File: src/rtl/bcd_pulse_gen.sv
// Loads a BCD count and emits that many active-low pulses on P_n, counting REM down
// one BCD step on every falling edge of P_n. All outputs are registered.
module bcd_pulse_gen #(
  parameter int DIGITS     = 2,
  parameter int PULSE_LOW  = 1,
  parameter int PULSE_HIGH = 1
) (
  input  logic                CP,
  input  logic                R0,
  input  logic                LD,
  input  logic                STOP,
  input  logic [4*DIGITS-1:0] D,
  output logic                P_n,
  output logic [4*DIGITS-1:0] REM,
  output logic                BUSY,
  output logic                DONE,
  output logic                ERR
);

  localparam int W    = 4 * DIGITS;
  localparam int TMAX = (PULSE_LOW > PULSE_HIGH) ? PULSE_LOW : PULSE_HIGH;
  localparam int TW   = (TMAX > 1) ? $clog2(TMAX) : 1;
  localparam logic [TW-1:0] LOW_LAST  = TW'(PULSE_LOW - 1);
  localparam logic [TW-1:0] HIGH_LAST = TW'(PULSE_HIGH - 1);

  typedef enum logic [1:0] {IDLE, LOW, HIGH, FIN} state_t;

  state_t        state_reg, state_next;
  logic [TW-1:0] timer_reg, timer_next;
  logic [W-1:0]  rem_reg, rem_next;
  logic          p_n_reg, p_n_next;
  logic          busy_reg, busy_next;
  logic          done_reg, done_next;
  logic          err_reg, err_next;

  // One shared BCD decrementer: fed from D on a load, from REM while running.
  logic [W-1:0]      dec_src;
  logic [W-1:0]      dec_out;
  logic [DIGITS:0]   borrow;
  logic [DIGITS-1:0] digit_bad;

  assign dec_src   = (state_reg == HIGH) ? rem_reg : D;
  assign borrow[0] = 1'b1;

  genvar gi;
  generate
    for (gi = 0; gi < DIGITS; gi++) begin : g_digit
      logic [3:0] dig;
      assign dig            = dec_src[4*gi +: 4];
      assign digit_bad[gi]  = (D[4*gi +: 4] > 4'd9);
      assign borrow[gi+1]   = borrow[gi] && (dig == 4'd0);
      assign dec_out[4*gi +: 4] = !borrow[gi]    ? dig :
                                  (dig == 4'd0)  ? 4'd9 : dig - 4'd1;
    end
  endgenerate

  always_comb begin
    state_next = state_reg;
    timer_next = timer_reg;
    rem_next   = rem_reg;
    p_n_next   = 1'b1;
    busy_next  = 1'b0;
    done_next  = 1'b0;
    err_next   = 1'b0;
    case (state_reg)
      IDLE, FIN: begin
        state_next = IDLE;
        timer_next = '0;
        if (LD) begin
          if (|digit_bad) begin
            err_next = 1'b1;
          end else if (D == '0) begin
            state_next = FIN;
            rem_next   = '0;
            done_next  = 1'b1;
          end else begin
            state_next = LOW;
            rem_next   = dec_out;
            p_n_next   = 1'b0;
            busy_next  = 1'b1;
          end
        end
      end
      LOW: begin
        busy_next = 1'b1;
        if (STOP) begin
          state_next = IDLE;
          timer_next = '0;
          busy_next  = 1'b0;
        end else if (timer_reg == LOW_LAST) begin
          state_next = HIGH;
          timer_next = '0;
        end else begin
          timer_next = timer_reg + 1'b1;
          p_n_next   = 1'b0;
        end
      end
      HIGH: begin
        busy_next = 1'b1;
        if (STOP) begin
          state_next = IDLE;
          timer_next = '0;
          busy_next  = 1'b0;
        end else if (timer_reg == HIGH_LAST) begin
          timer_next = '0;
          if (rem_reg != '0) begin
            // REM steps on the same edge that P_n falls
            state_next = LOW;
            rem_next   = dec_out;
            p_n_next   = 1'b0;
          end else begin
            state_next = FIN;
            busy_next  = 1'b0;
            done_next  = 1'b1;
          end
        end else begin
          timer_next = timer_reg + 1'b1;
        end
      end
      default: begin
        state_next = IDLE;
        timer_next = '0;
      end
    endcase
  end

  always_ff @(posedge CP or posedge R0) begin
    if (R0) begin
      state_reg <= IDLE;
      timer_reg <= '0;
      rem_reg   <= '0;
      p_n_reg   <= 1'b1;
      busy_reg  <= 1'b0;
      done_reg  <= 1'b0;
      err_reg   <= 1'b0;
    end else begin
      state_reg <= state_next;
      timer_reg <= timer_next;
      rem_reg   <= rem_next;
      p_n_reg   <= p_n_next;
      busy_reg  <= busy_next;
      done_reg  <= done_next;
      err_reg   <= err_next;
    end
  end

  assign P_n  = p_n_reg;
  assign REM  = rem_reg;
  assign BUSY = busy_reg;
  assign DONE = done_reg;
  assign ERR  = err_reg;

endmodule

File: config.mk
export PLATFORM = asap7
export DESIGN_NAME = bcd_pulse_gen
export DESIGN_NICKNAME = d
export VERILOG_FILES = /design/src/rtl/bcd_pulse_gen.sv
export SDC_FILE = /design/constraint.sdc
export NUM_CORES = 1
export LEC_CHECK = 0
export ABC_CLOCK_PERIOD_IN_PS = 670
export BUFFER_PORTS_ARGS = -buffer_cell BUFx4_ASAP7_75t_R
export CORE_MARGIN = 1.5
export CORE_UTILIZATION = 57
export CORNER = TC
export CTS_BUF_LIST = BUFx8_ASAP7_75t_R
export DETAILED_ROUTE_END_ITERATION = 12
export HOLD_SLACK_MARGIN = 15.0
export PLACE_DENSITY_LB_ADDON = 0.05
export SYNTH_ARGS = -nofsm -noshare
export SYNTH_HDL_FRONTEND = slang
export SYNTH_SLANG_ARGS = --single-unit
File: constraint.sdc
# times in ps, capacitances in fF
create_clock -name CP -period 670 [get_ports CP]
set_input_delay 33.5 -clock CP [delete_from_list [all_inputs] [get_ports CP]]
set_output_delay 33.5 -clock CP [all_outputs]
set_load 5 [all_outputs]
* Word-level counts from Yosys, hierarchy flattened
Index checks and enable logic that the tools add are counted.
Word-level totals: register bits after elaboration 15, output and inout bits 12, word-level logic and storage cells 81
Cells by class: add/subtract/negate cells 3, equality and inequality tests 10, $lt $le $gt $ge 2, reduce and logical (&&, ||, !) cells 11, mux-type cells 48
Operators with widths (number):
- two-way mux 8 bit | 7
- two-way mux 1 bit | 24
- two-way mux 2 bit | 8
- one-hot mux 8 bit (2 select lines) | 1
- two-way mux 4 bit | 3
- > comparator 4 bit (second input constant) | 2
- logical NOT 4 bit | 2
- logical NOT 8 bit | 1
- inequality test 2 bit (second input constant) | 4
- nonzero test 8 bit | 1
- subtractor 4 x 1 -> 4 bit (second input constant) | 2
- inequality test 3 bit (second input constant) | 2
- one-hot mux 1 bit (3 select lines) | 2
- one-hot mux 2 bit (3 select lines) | 1
- AND reduction 6 bit | 1
- OR reduction 2 bit | 3
- == test 2 bit (second input constant) | 2
- one-hot mux 1 bit (2 select lines) | 2
- == test 2 x 1 -> 1 bit (second input constant) | 1
- logical NOT 2 bit | 1
- inequality test 2 x 1 -> 1 bit (second input constant) | 1
- AND reduction 2 bit | 1
- nonzero test 2 bit | 1
- adder 1 bit (second input constant) | 1

* Depth between registers and ports, before layout
Gate-level depths: netlist of the first run.
depth after elaboration 9, depth in mapped cells 7, gate-level depth less buffers 5

* Worst setup path before layout of the first run
No wires, ideal clock.
path kind reg2reg, from register rem_reg[0], in the netlist REM[0], to register rem_reg[5], in the netlist REM[5], period minus slack after synthesis 273.7 ps, library setup time 19.8 ps, arrival 253.9 ps, path buffers 0, setup slack 396.3 ps, data required time 650.2 ps, cell stages (with the launch flop) 6, cells stage by stage DFFASRHQNx1 INVx2 OR4x1 AOI22x1 AND5x1 OA31x2
Between the ends: longest elaborated chain between the ends 7
Ends and longest elaborated chain:
- start: declaration | RTL line 30 | logic [W-1:0] rem_reg, rem_next;
- start signal: assignment | RTL line 139 | rem_reg <= rem_next;
- two-way mux 8 bit | RTL line 42 | assign dec_src = (state_reg == HIGH) ? rem_reg : D;
- logical NOT 4 bit | RTL line 51 | assign borrow[gi+1] = borrow[gi] && (dig == 4'd0);
- two-way mux 4 bit | RTL line 52 | assign dec_out[4*gi +: 4] = !borrow[gi] ? dig :
- two-way mux 8 bit, on equally long branches | RTL line 106, 72
- two-way mux 8 bit, on equally long branches | RTL line 104, 70
- two-way mux 8 bit, on equally long branches | RTL line 100, 69
- one-hot mux 8 bit (2 select lines) | RTL line 65 | case (state_reg)
Several ways; a longest one is shown, not always the timed one. The select of a mux whose other input is x is not followed. A chain may end at the register's enable or synchronous reset.

* Worst setup path in the final report of the first run
from register state_reg[0], to register rem_reg[5], in the netlist REM[5]
Between the ends: longest elaborated chain between the ends 9
Ends and longest elaborated chain:
- start: declaration | RTL line 28 | state_t state_reg, state_next;
- start signal: assignment | RTL line 137 | state_reg <= state_next;
- == test 2 bit | RTL line 42, 65
- two-way mux 8 bit | RTL line 42
- subtractor 4 x 1 -> 4 bit / logical NOT 4 bit (equally long branches) | RTL line 53 | (dig == 4'd0) ? 4'd9 : dig - 4'd1;
- two-way mux 4 bit | RTL line 53
- two-way mux 4 bit | RTL line 52
- two-way mux 8 bit, on equally long branches | RTL line 106, 72
- two-way mux 8 bit, on equally long branches | RTL line 104, 70
- two-way mux 8 bit, on equally long branches | RTL line 100, 69
- one-hot mux 8 bit (2 select lines) | RTL line 65
Several ways; a longest one is shown, not always the timed one. The select of a mux whose other input is x is not followed.

==> results.yml, run 1 <==
timing:
  period_minus_slack_ps: 330
  setup_viol_count_final: 0
  fin_tns_setup_ps: 0
  fmax_mhz: 3030
  post-route-period-util_pct: 49.3
  fin_hold_ws_ps: 20.6
  finalHoldViolCount: 0
  slew_headroom_pct: 60.0
  max_slew.worst_pin.slew_ps: 128
  skew_ps: 1.15
  setup_slack_ps: 340
  rsz0062_at_grt: "false"
  slew_violations: 0
global_route:
  grt_pass1_wl_um: 527
  grt_max_degree: 15
  grt_pass1_vias: 1184
  grt_usage_pct: 6.14
  overflow: 0
die:
  initial_core_util_pct: 60.9
  die_h_um: 8.14
  die_x_um: 8.14
  rows: 18
  die_area_um2: 66.2
  core_um2: 24.7
  ios: 24
synthesis:
  synthTopCellsByArea: "DFFASRHQNx1, AO21x1, AND3x1, OAI21x1, NAND2x1"
  synthSimpleGateAreaFrac_pct: 25.2
  synth_top_cell_area_share_pct: 35.3
  syn_avg_cell_area_um2: 0.134
  syn_inst: 112
  synth_comb_area_leader: "compound AO/OA/AOI/OAI gates"
  yosysSeqAreaShare_pct: 35.3
  synth_xor_area_share_pct: 3.30
  synthAdderAreaFrac_pct: 0
  synth_compound_area_share_pct: 27.2
  synth.distinct_cells: 31
  synth_area_leader_cell: "DFFASRHQNx1"
  synth_warnings: 1
  syn_area_um2: 15.0
  ys_ff_latch: 14
worst_setup_path:
  cp.arrival_ps: 357
  cp-start-kind: "flop"
  crit_slowest_cell: "DFFASRHQNx1"
  worst-setup-path-type: "flop to flop"
  cp_max_fo: 12
  cpPeakStageDelay_ps: 99
  crit_path_end_kind: "flop"
  cp_cell_sequence: "INVx2, OR4x1, AOI22x1, AND5x1, OA31x2"
  required_ps: 696
detailed_routing:
  drt_iter0_drc: 47
  routed_wl_um: 332
  routed_via_density: 6.54
  vias: 1217
  drt-pass1-iter-count: 2
  drtAntennaViolNets: 0
  drcViolationCount: 0
  wl_per_cell_um: 1.78
outcome:
  status: "complete, no violations"
final_layout:
  instances_no_fill: 186
  diodes: 0
  drive_above_1_share_pct: 33.3
  largest_reg_flops: 8
  areaGrowthSynthToFinish_pct: 28.6
  num-fill-cells: 133
  num-nets-final: 163
pwr:
  leakage_nw: 13.7
  totalPowerFinal_w: 0.000111
  ir_drop_mv: 3.37
  powerDensity_nw_per_um2: 5730
clocking:
  numCtsBuffers: 3
  cts_sinks: 14
  path_clk_slew_ps: 13
  cts_tree: "done"
  clock_latency_ps: 43
  ctsLongestPathBuffers: 2
  cts_root_buffer: "BUFx8"
  cts.htree.levels: 1
place:
  place_ws_ps: 343
  gp_congestion: 0.521
  io_buffers: 23
  dp.final_hpwl_um: 263
  placed_cells: 180
hold_path:
  min_path_type: "input pin to flop"
run:
  maxCapViolCount: 0
## timing repair
item,CTS,global route
endpoints found under the hold margin,2,0
hold buffers,2,0
resized for setup,0,0
endpoints found under the setup margin,0,0
setup buffers,0,0
## path summary, 6_finish.rpt
path,to,cells after the start,startpoint,slack [ps]
setup reg to reg,REM[5],5,state_reg[0],340
setup / recovery,REM[5],5,state_reg[0],340
max in group asynchronous,P_n,2,R0,586
hold / removal,BUSY,3,STOP,21
min in group asynchronous,REM[6],2,R0,26
hold reg to reg,REM[3],1,REM[3],63
## cells by family after synthesis
group / after synthesis
simple gates: 39
compound gates: 34
buf+inv: 21
flops: 14
xor+xnor: 3
other cells: 1
## cells in the final DEF (no fill, tap or decap), drive strengths merged
cell       instances
BUF               29
INV               17
DFFASRHQN         14
TIEHI             14
AO21              10
AND3               8
NAND2              7
OAI21              6
AND2               5
AND4               5
OR3                4
OR4                4
OAI22              4
AOI21              3
OR2                3
AOI211             3
OA211              2
OA21               2
XNOR2              2
AND5               2
AOI22              1
OA31               1
NOR2               1
XOR2               1
AO32               1
AO22               1
## critical path: cells and delay by family (launching register included)
kind / cells / cell delay, ps
AND/OR/NAND/NOR: 2 / 105
flip-flops: 1 / 99
buffers and inverters: 1 / 38
AO/OA/AOI/OAI: 2 / 69
## cells in the mapped netlist
master and count:
AND3x1 8, OR2x2 3, OR4x1 4, AND4x1 4, AO21x1 10, XNOR2x1 1
NAND2x1 7, TIEHIx1 1, INVx2 4, OAI22x1 4, INVx1 13, AND5x2 1
XNOR2x2 1, OAI21x1 6, OR3x1 4, DFFASRHQNx1 14, AND2x2 5, OA211x2 2
OA31x2 1, AND4x2 1, AOI21x1 3, AOI22x1 1, AO32x1 1, BUFx2 1
BUFx6f 3, NOR2x1 1, OA21x2 2, XOR2x2 1, AND5x1 1, AOI211x1 3
AO22x1 1
## report_power, final
group | leakage (nW) | switching (W) | internal [W] | total [W]
registers | 2.36 | 0.00000687 | 0.0000281 | 0.0000350
logic | 10.4 | 0.0000262 | 0.0000204 | 0.0000466
clock network | 0.955 | 0.00000903 | 0.0000202 | 0.0000292
## area by class of cell
type,instances,area (um2),area share (%)
Multi-Input combinational cell,76,8.37,43.3
Sequential cell,14,5.31,27.5
Timing Repair Buffer,25,2.49,12.9
Tap cell,36,1.05,5.43
Inverter,17,0.802,4.15
Clock buffer,4,0.700,3.62
Tie cell,14,0.612,3.17
## through the flow
step / cell area (um2) / util [%]
2_1_floorplan: 15.6 / -
3_3_place_gp: 18.5 / 74.9
3_5_place_dp: 18.5 / 74.9
4_1_cts: 19.3 / 78.4
5_1_grt: 19.3 / 78.4
6_report: 19.3 / 78.4
## metal layers
metal	global-route usage, %	routed length [um]
M4	2.15	41
M5	2.38	13
M2	12.7	107
M7	0	0
M3	12.6	170
M6	0	0
Power figures use the tool's default switching activity.
==> run 2, diff against run 1 <==
ABC_CLOCK_PERIOD_IN_PS = 338   (was 670)
clock period = 338 ps   (was 670 ps; I/O delays follow)
==> run 2 against run 1 <==
Critical path depth stayed put; combinational power increased by 100%; worst setup slack got worse by 310 ps; cell count grew 2.7%; clock skew barely moved; via count up 3.0%; clock power up 99%; hold slack worse by 4.3 ps; register-to-register slack worse by 310 ps; largest power group unchanged; total power grew 100%; first-iteration DRC count is 21% lower.
==> results.yml, run 2 (synthesis gave the netlist of run 1 again) <==
outcome:
  status: "complete, no violations"
global_route:
  grt_pass1_wl_um: 554
  grt_max_degree: 15
  grt_pass1_vias: 1168
  overflow: 0
  grt_usage_pct: 6.47
clocking:
  numCtsBuffers: 3
  clock_latency_ps: 43
  cts_setup_buffers: 0
  cts_tree: "done"
  cts_resized: 0
  path_clk_slew_ps: 13
  ctsLongestPathBuffers: 2
  cts.htree.levels: 1
  cts_sinks: 14
  cts_root_buffer: "BUFx8"
pwr:
  leakage_nw: 14.2
  totalPowerFinal_w: 0.000221
  powerDensity_nw_per_um2: 11200
  ir_drop_mv: 6.44
timing:
  period_minus_slack_ps: 304
  post-route-period-util_pct: 90.0
  max_slew.worst_pin.slew_ps: 129
  slew_headroom_pct: 59.6
  fin_tns_setup_ps: 0
  skew_ps: 1.19
  setup_viol_count_final: 0
  rsz0062_at_grt: "false"
  finalHoldViolCount: 0
  slew_violations: 0
  fmax_mhz: 3290
detailed_routing:
  vias: 1253
  drtAntennaViolNets: 0
  wl_per_cell_um: 1.82
  drt-pass1-iter-count: 3
  drt_iter0_drc: 37
  routed_wl_um: 348
  drcViolationCount: 0
  routed_via_density: 6.56
worst_setup_path:
  cpPeakStageDelay_ps: 80
  cp-start-kind: "flop"
  required_ps: 365
  worst-setup-path-type: "flop to flop"
  crit_slowest_cell: "DFFASRHQNx1"
  reg2reg_from: "state_reg[1]"
  cp_cell_sequence: "BUFx3, OR4x1, AOI22x1, AND5x1, OA31x2"
  cp.arrival_ps: 332
  crit_path_end_kind: "flop"
  critPathLaunch: "state_reg[1]"
  cp_max_fo: 7
hold_path:
  min_path_type: "input pin to flop"
  min_from: "D[7]"
place:
  gp_congestion: 0.521
  io_buffers: 23
  dp.final_hpwl_um: 270
die:
  initial_core_util_pct: 60.9
  rows: 18
  core_um2: 24.7
  die_x_um: 8.14
  die_h_um: 8.14
  ios: 24
  die_area_um2: 66.2
final_layout:
  largest_reg_flops: 8
  final_common_cell: "BUFx4"
  diodes: 0
  areaGrowthSynthToFinish_pct: 31.2
  num-nets-final: 168
  mostFrequentLayoutCells: "BUFx4, DFFASRHQNx1, TIEHIx1"
  num-fill-cells: 124
  drive_above_1_share_pct: 35.5
run:
  maxCapViolCount: 0
[run 2: cell types whose count changed in the layout (fill, tap and decap cells not counted), sizes merged]
cell	previous run	this run
BUF	29	34
[run 2: metal layers]
metal	GRT usage, %	vias up	wire [um]
M1	-	467	-
M2	13.1	680	111
M3	13.7	88	179
M4	2.46	18	43
M5	2.06	0	13
M6	0	0	0
M7	0	-	0
[run 2: metrics by stage]
step                      std cells  setup WS, ps  cell area (um2)  util, %  hold WS [ps]
final                           191          33.7             19.7     80.0          16.2
after global routing            191          29.8             19.7     80.0          16.1
after CTS                       191          37.1             19.7     80.0          16.2
after detailed placement        182          38.9             18.7     75.7          36.6
after global placement          182          44.9             18.7     75.7          36.5
after floorplan                 125          64.3             15.6        -          13.2
[run 2: timing repair]
item,4_1_cts,5_1_grt
hold buffers,5,0
hold endpoints to repair,16,0
setup endpoints to repair,0,0
[run 2: report_power, final]
part           switching (W)  internal [W]  total (W)
Combinational      0.0000536     0.0000415  0.0000952
Sequential         0.0000123     0.0000558  0.0000681
Clock              0.0000181     0.0000400  0.0000580
Total              0.0000840      0.000137   0.000221
[run 2: worst max-delay path, delay by kind of cell (launching register included)]
family | cells | cell delay, ps
AND/OR/NAND/NOR | 2 | 98
flip-flops | 1 | 80
AO/OA/AOI/OAI | 2 | 71
buffers and inverters | 1 | 37
[run 2: area by class of cell]
class / count / area [um2] / area share (%)
sequential: 14 / 5.31 / 26.9
tap: 36 / 1.05 / 5.32
tie: 14 / 0.612 / 3.10
multi-input combinational: 76 / 8.37 / 42.4
clock buffer: 4 / 0.700 / 3.55
inverter: 17 / 0.802 / 4.07
timing repair buffer: 30 / 2.89 / 14.6
[run 2: worst paths after layout]
path / slack [ps] / depth (start not counted) / endpoint
max: 34 / 5 / REM[5]
min: 16 / 4 / ERR
max reg2reg: 34 / 5 / REM[5]
min reg2reg: 63 / 1 / REM[3]
max in group asynchronous: 253 / 3 / P_n
min in group asynchronous: 26 / 3 / REM[6]
==> run 3, diff against run 2 <==
PLACE_DENSITY = 0.92   (was unset)
PLACE_DENSITY_LB_ADDON = unset   (was 0.05)
==> run 3 against run 2 <==
Clock-buffer cell count fell by 1; cell count rose by 0.52%; non-clock buffer count up 2; critical endpoint unchanged; total power is 5.6% lower; fmax grew 0.52%.
==> results.yml, run 3 (synthesis gave the netlist of run 1 again) <==
outcome:
  status: "complete, no violations"
timing:
  fmax_mhz: 3300
  setup_viol_count_final: 0
  max_slew.worst_pin.slew_ps: 122
  fin_tns_setup_ps: 0
  skew_ps: 1.34
  rsz0062_at_grt: "false"
  finalHoldViolCount: 0
  slew_headroom_pct: 61.8
  fin_hold_ws_ps: 16.5
  post-route-period-util_pct: 89.6
  period_minus_slack_ps: 303
  slew_violations: 0
final_layout:
  mostFrequentLayoutCells: "BUFx4, DFFASRHQNx1, TIEHIx1"
  instances_no_fill: 192
  drive_above_1_share_pct: 35.9
  diodes: 0
  postLayoutCoreUtil_pct: 80.0
  num-nets-final: 170
  final_common_cell: "BUFx4"
  areaGrowthSynthToFinish_pct: 31.2
  largest_reg_flops: 8
die:
  core_um2: 24.7
  die_x_um: 8.14
  rows: 18
  ios: 24
  initial_core_util_pct: 60.9
  die_h_um: 8.14
  die_area_um2: 66.2
run:
  maxCapViolCount: 0
pwr:
  powerDensity_nw_per_um2: 10600
  totalPowerFinal_w: 0.000209
  ir_drop_mv: 6.92
  leakage_nw: 14.3
place:
  io_buffers: 23
  dp.final_hpwl_um: 267
  gp_congestion: 0.503
  placed_cells: 184
global_route:
  grt_pass1_vias: 1139
  grt_usage_pct: 6.07
  overflow: 0
  grt_max_degree: 15
  grt_pass1_wl_um: 527
detailed_routing:
  routed_via_density: 6.57
  vias: 1261
  drtAntennaViolNets: 0
  drcViolationCount: 0
  drt_iter0_drc: 20
  routed_wl_um: 323
  drt-pass1-iter-count: 2
  wl_per_cell_um: 1.68
worst_setup_path:
  required_ps: 363
  crit_path_end_kind: "flop"
  cp-start-kind: "flop"
  worst-setup-path-type: "flop to flop"
  cp_max_fo: 10
  worst_r2r_path_depth: 5
  cp.arrival_ps: 328
clocking:
  ctsLongestPathBuffers: 2
  numCtsBuffers: 3
  cts_sinks: 14
  cts_tree: "done"
  path_clk_slew_ps: 12
  cts.htree.levels: 1
  clock_latency_ps: 43
  cts_setup_buffers: 0
  cts_root_buffer: "BUFx8"
hold_path:
  min_path_type: "input pin to flop"
  holdPathStages: 4
==> run 3: changes by cell type in the layout (fill, tap and decap cells not counted), sizes merged <==
cell / before / now
BUF: 34 / 35
==> run 3: cell type report <==
cell class              count  area, um2
repair buffers             32       3.06
flip-flops and latches     14       5.31
well taps                  36       1.05
tie cells                  14      0.612
clock buffers               3      0.525
fillers                   126       4.94
inverters                  17      0.802
multi-input cells          76       8.37
==> run 3: through the flow <==
stage                     setup WS [ps]  area, um2
final                              35.3       19.7
after global routing               27.9       19.7
after CTS                          38.0       19.7
after detailed placement           41.1       18.8
after global placement             50.1       18.8
after floorplan                    64.3       15.6
==> run 3: final timing paths <==
check,end,startpoint,slack [ps]
max,REM[5],state_reg[1],35
min,ERR,D[7],17
min reg2reg,REM[3],REM[3],63
max reg2reg,REM[5],state_reg[1],35
max in group asynchronous,P_n,R0,255
min in group asynchronous,REM[6],R0,26
==> run 3: what timing repair did <==
item	CTS	global route
resized for setup	0	0
endpoints found under the hold margin	16	0
hold buffers	5	0
==> run 3: power breakdown <==
| part | internal [W] | switching, W |
|---|---|---|
| combinational | 0.0000424 | 0.0000528 |
| clock | 0.0000301 | 0.0000151 |
| sequential | 0.0000558 | 0.0000127 |
==> run 3: metal layers <==
layer | wire length (um) | track usage (%) | part of all wire, % | up-vias
M7 | 0 | 0 | 0 | -
M6 | 0 | 0 | 0 | 0
M5 | 13 | 2.81 | 4.0 | 0
M4 | 41 | 2.09 | 13 | 11
M3 | 158 | 12.0 | 49 | 100
M2 | 109 | 12.6 | 34 | 680
M1 | - | - | - | 470
==> run 3: worst max-delay path, cell delays in order, from the launching register on <==
cell,delay (ps)
DFFASRHQNx1,89
INVx2,35
AO21x1,39
AOI22x1,40
AND5x1,51
OA31x2,29
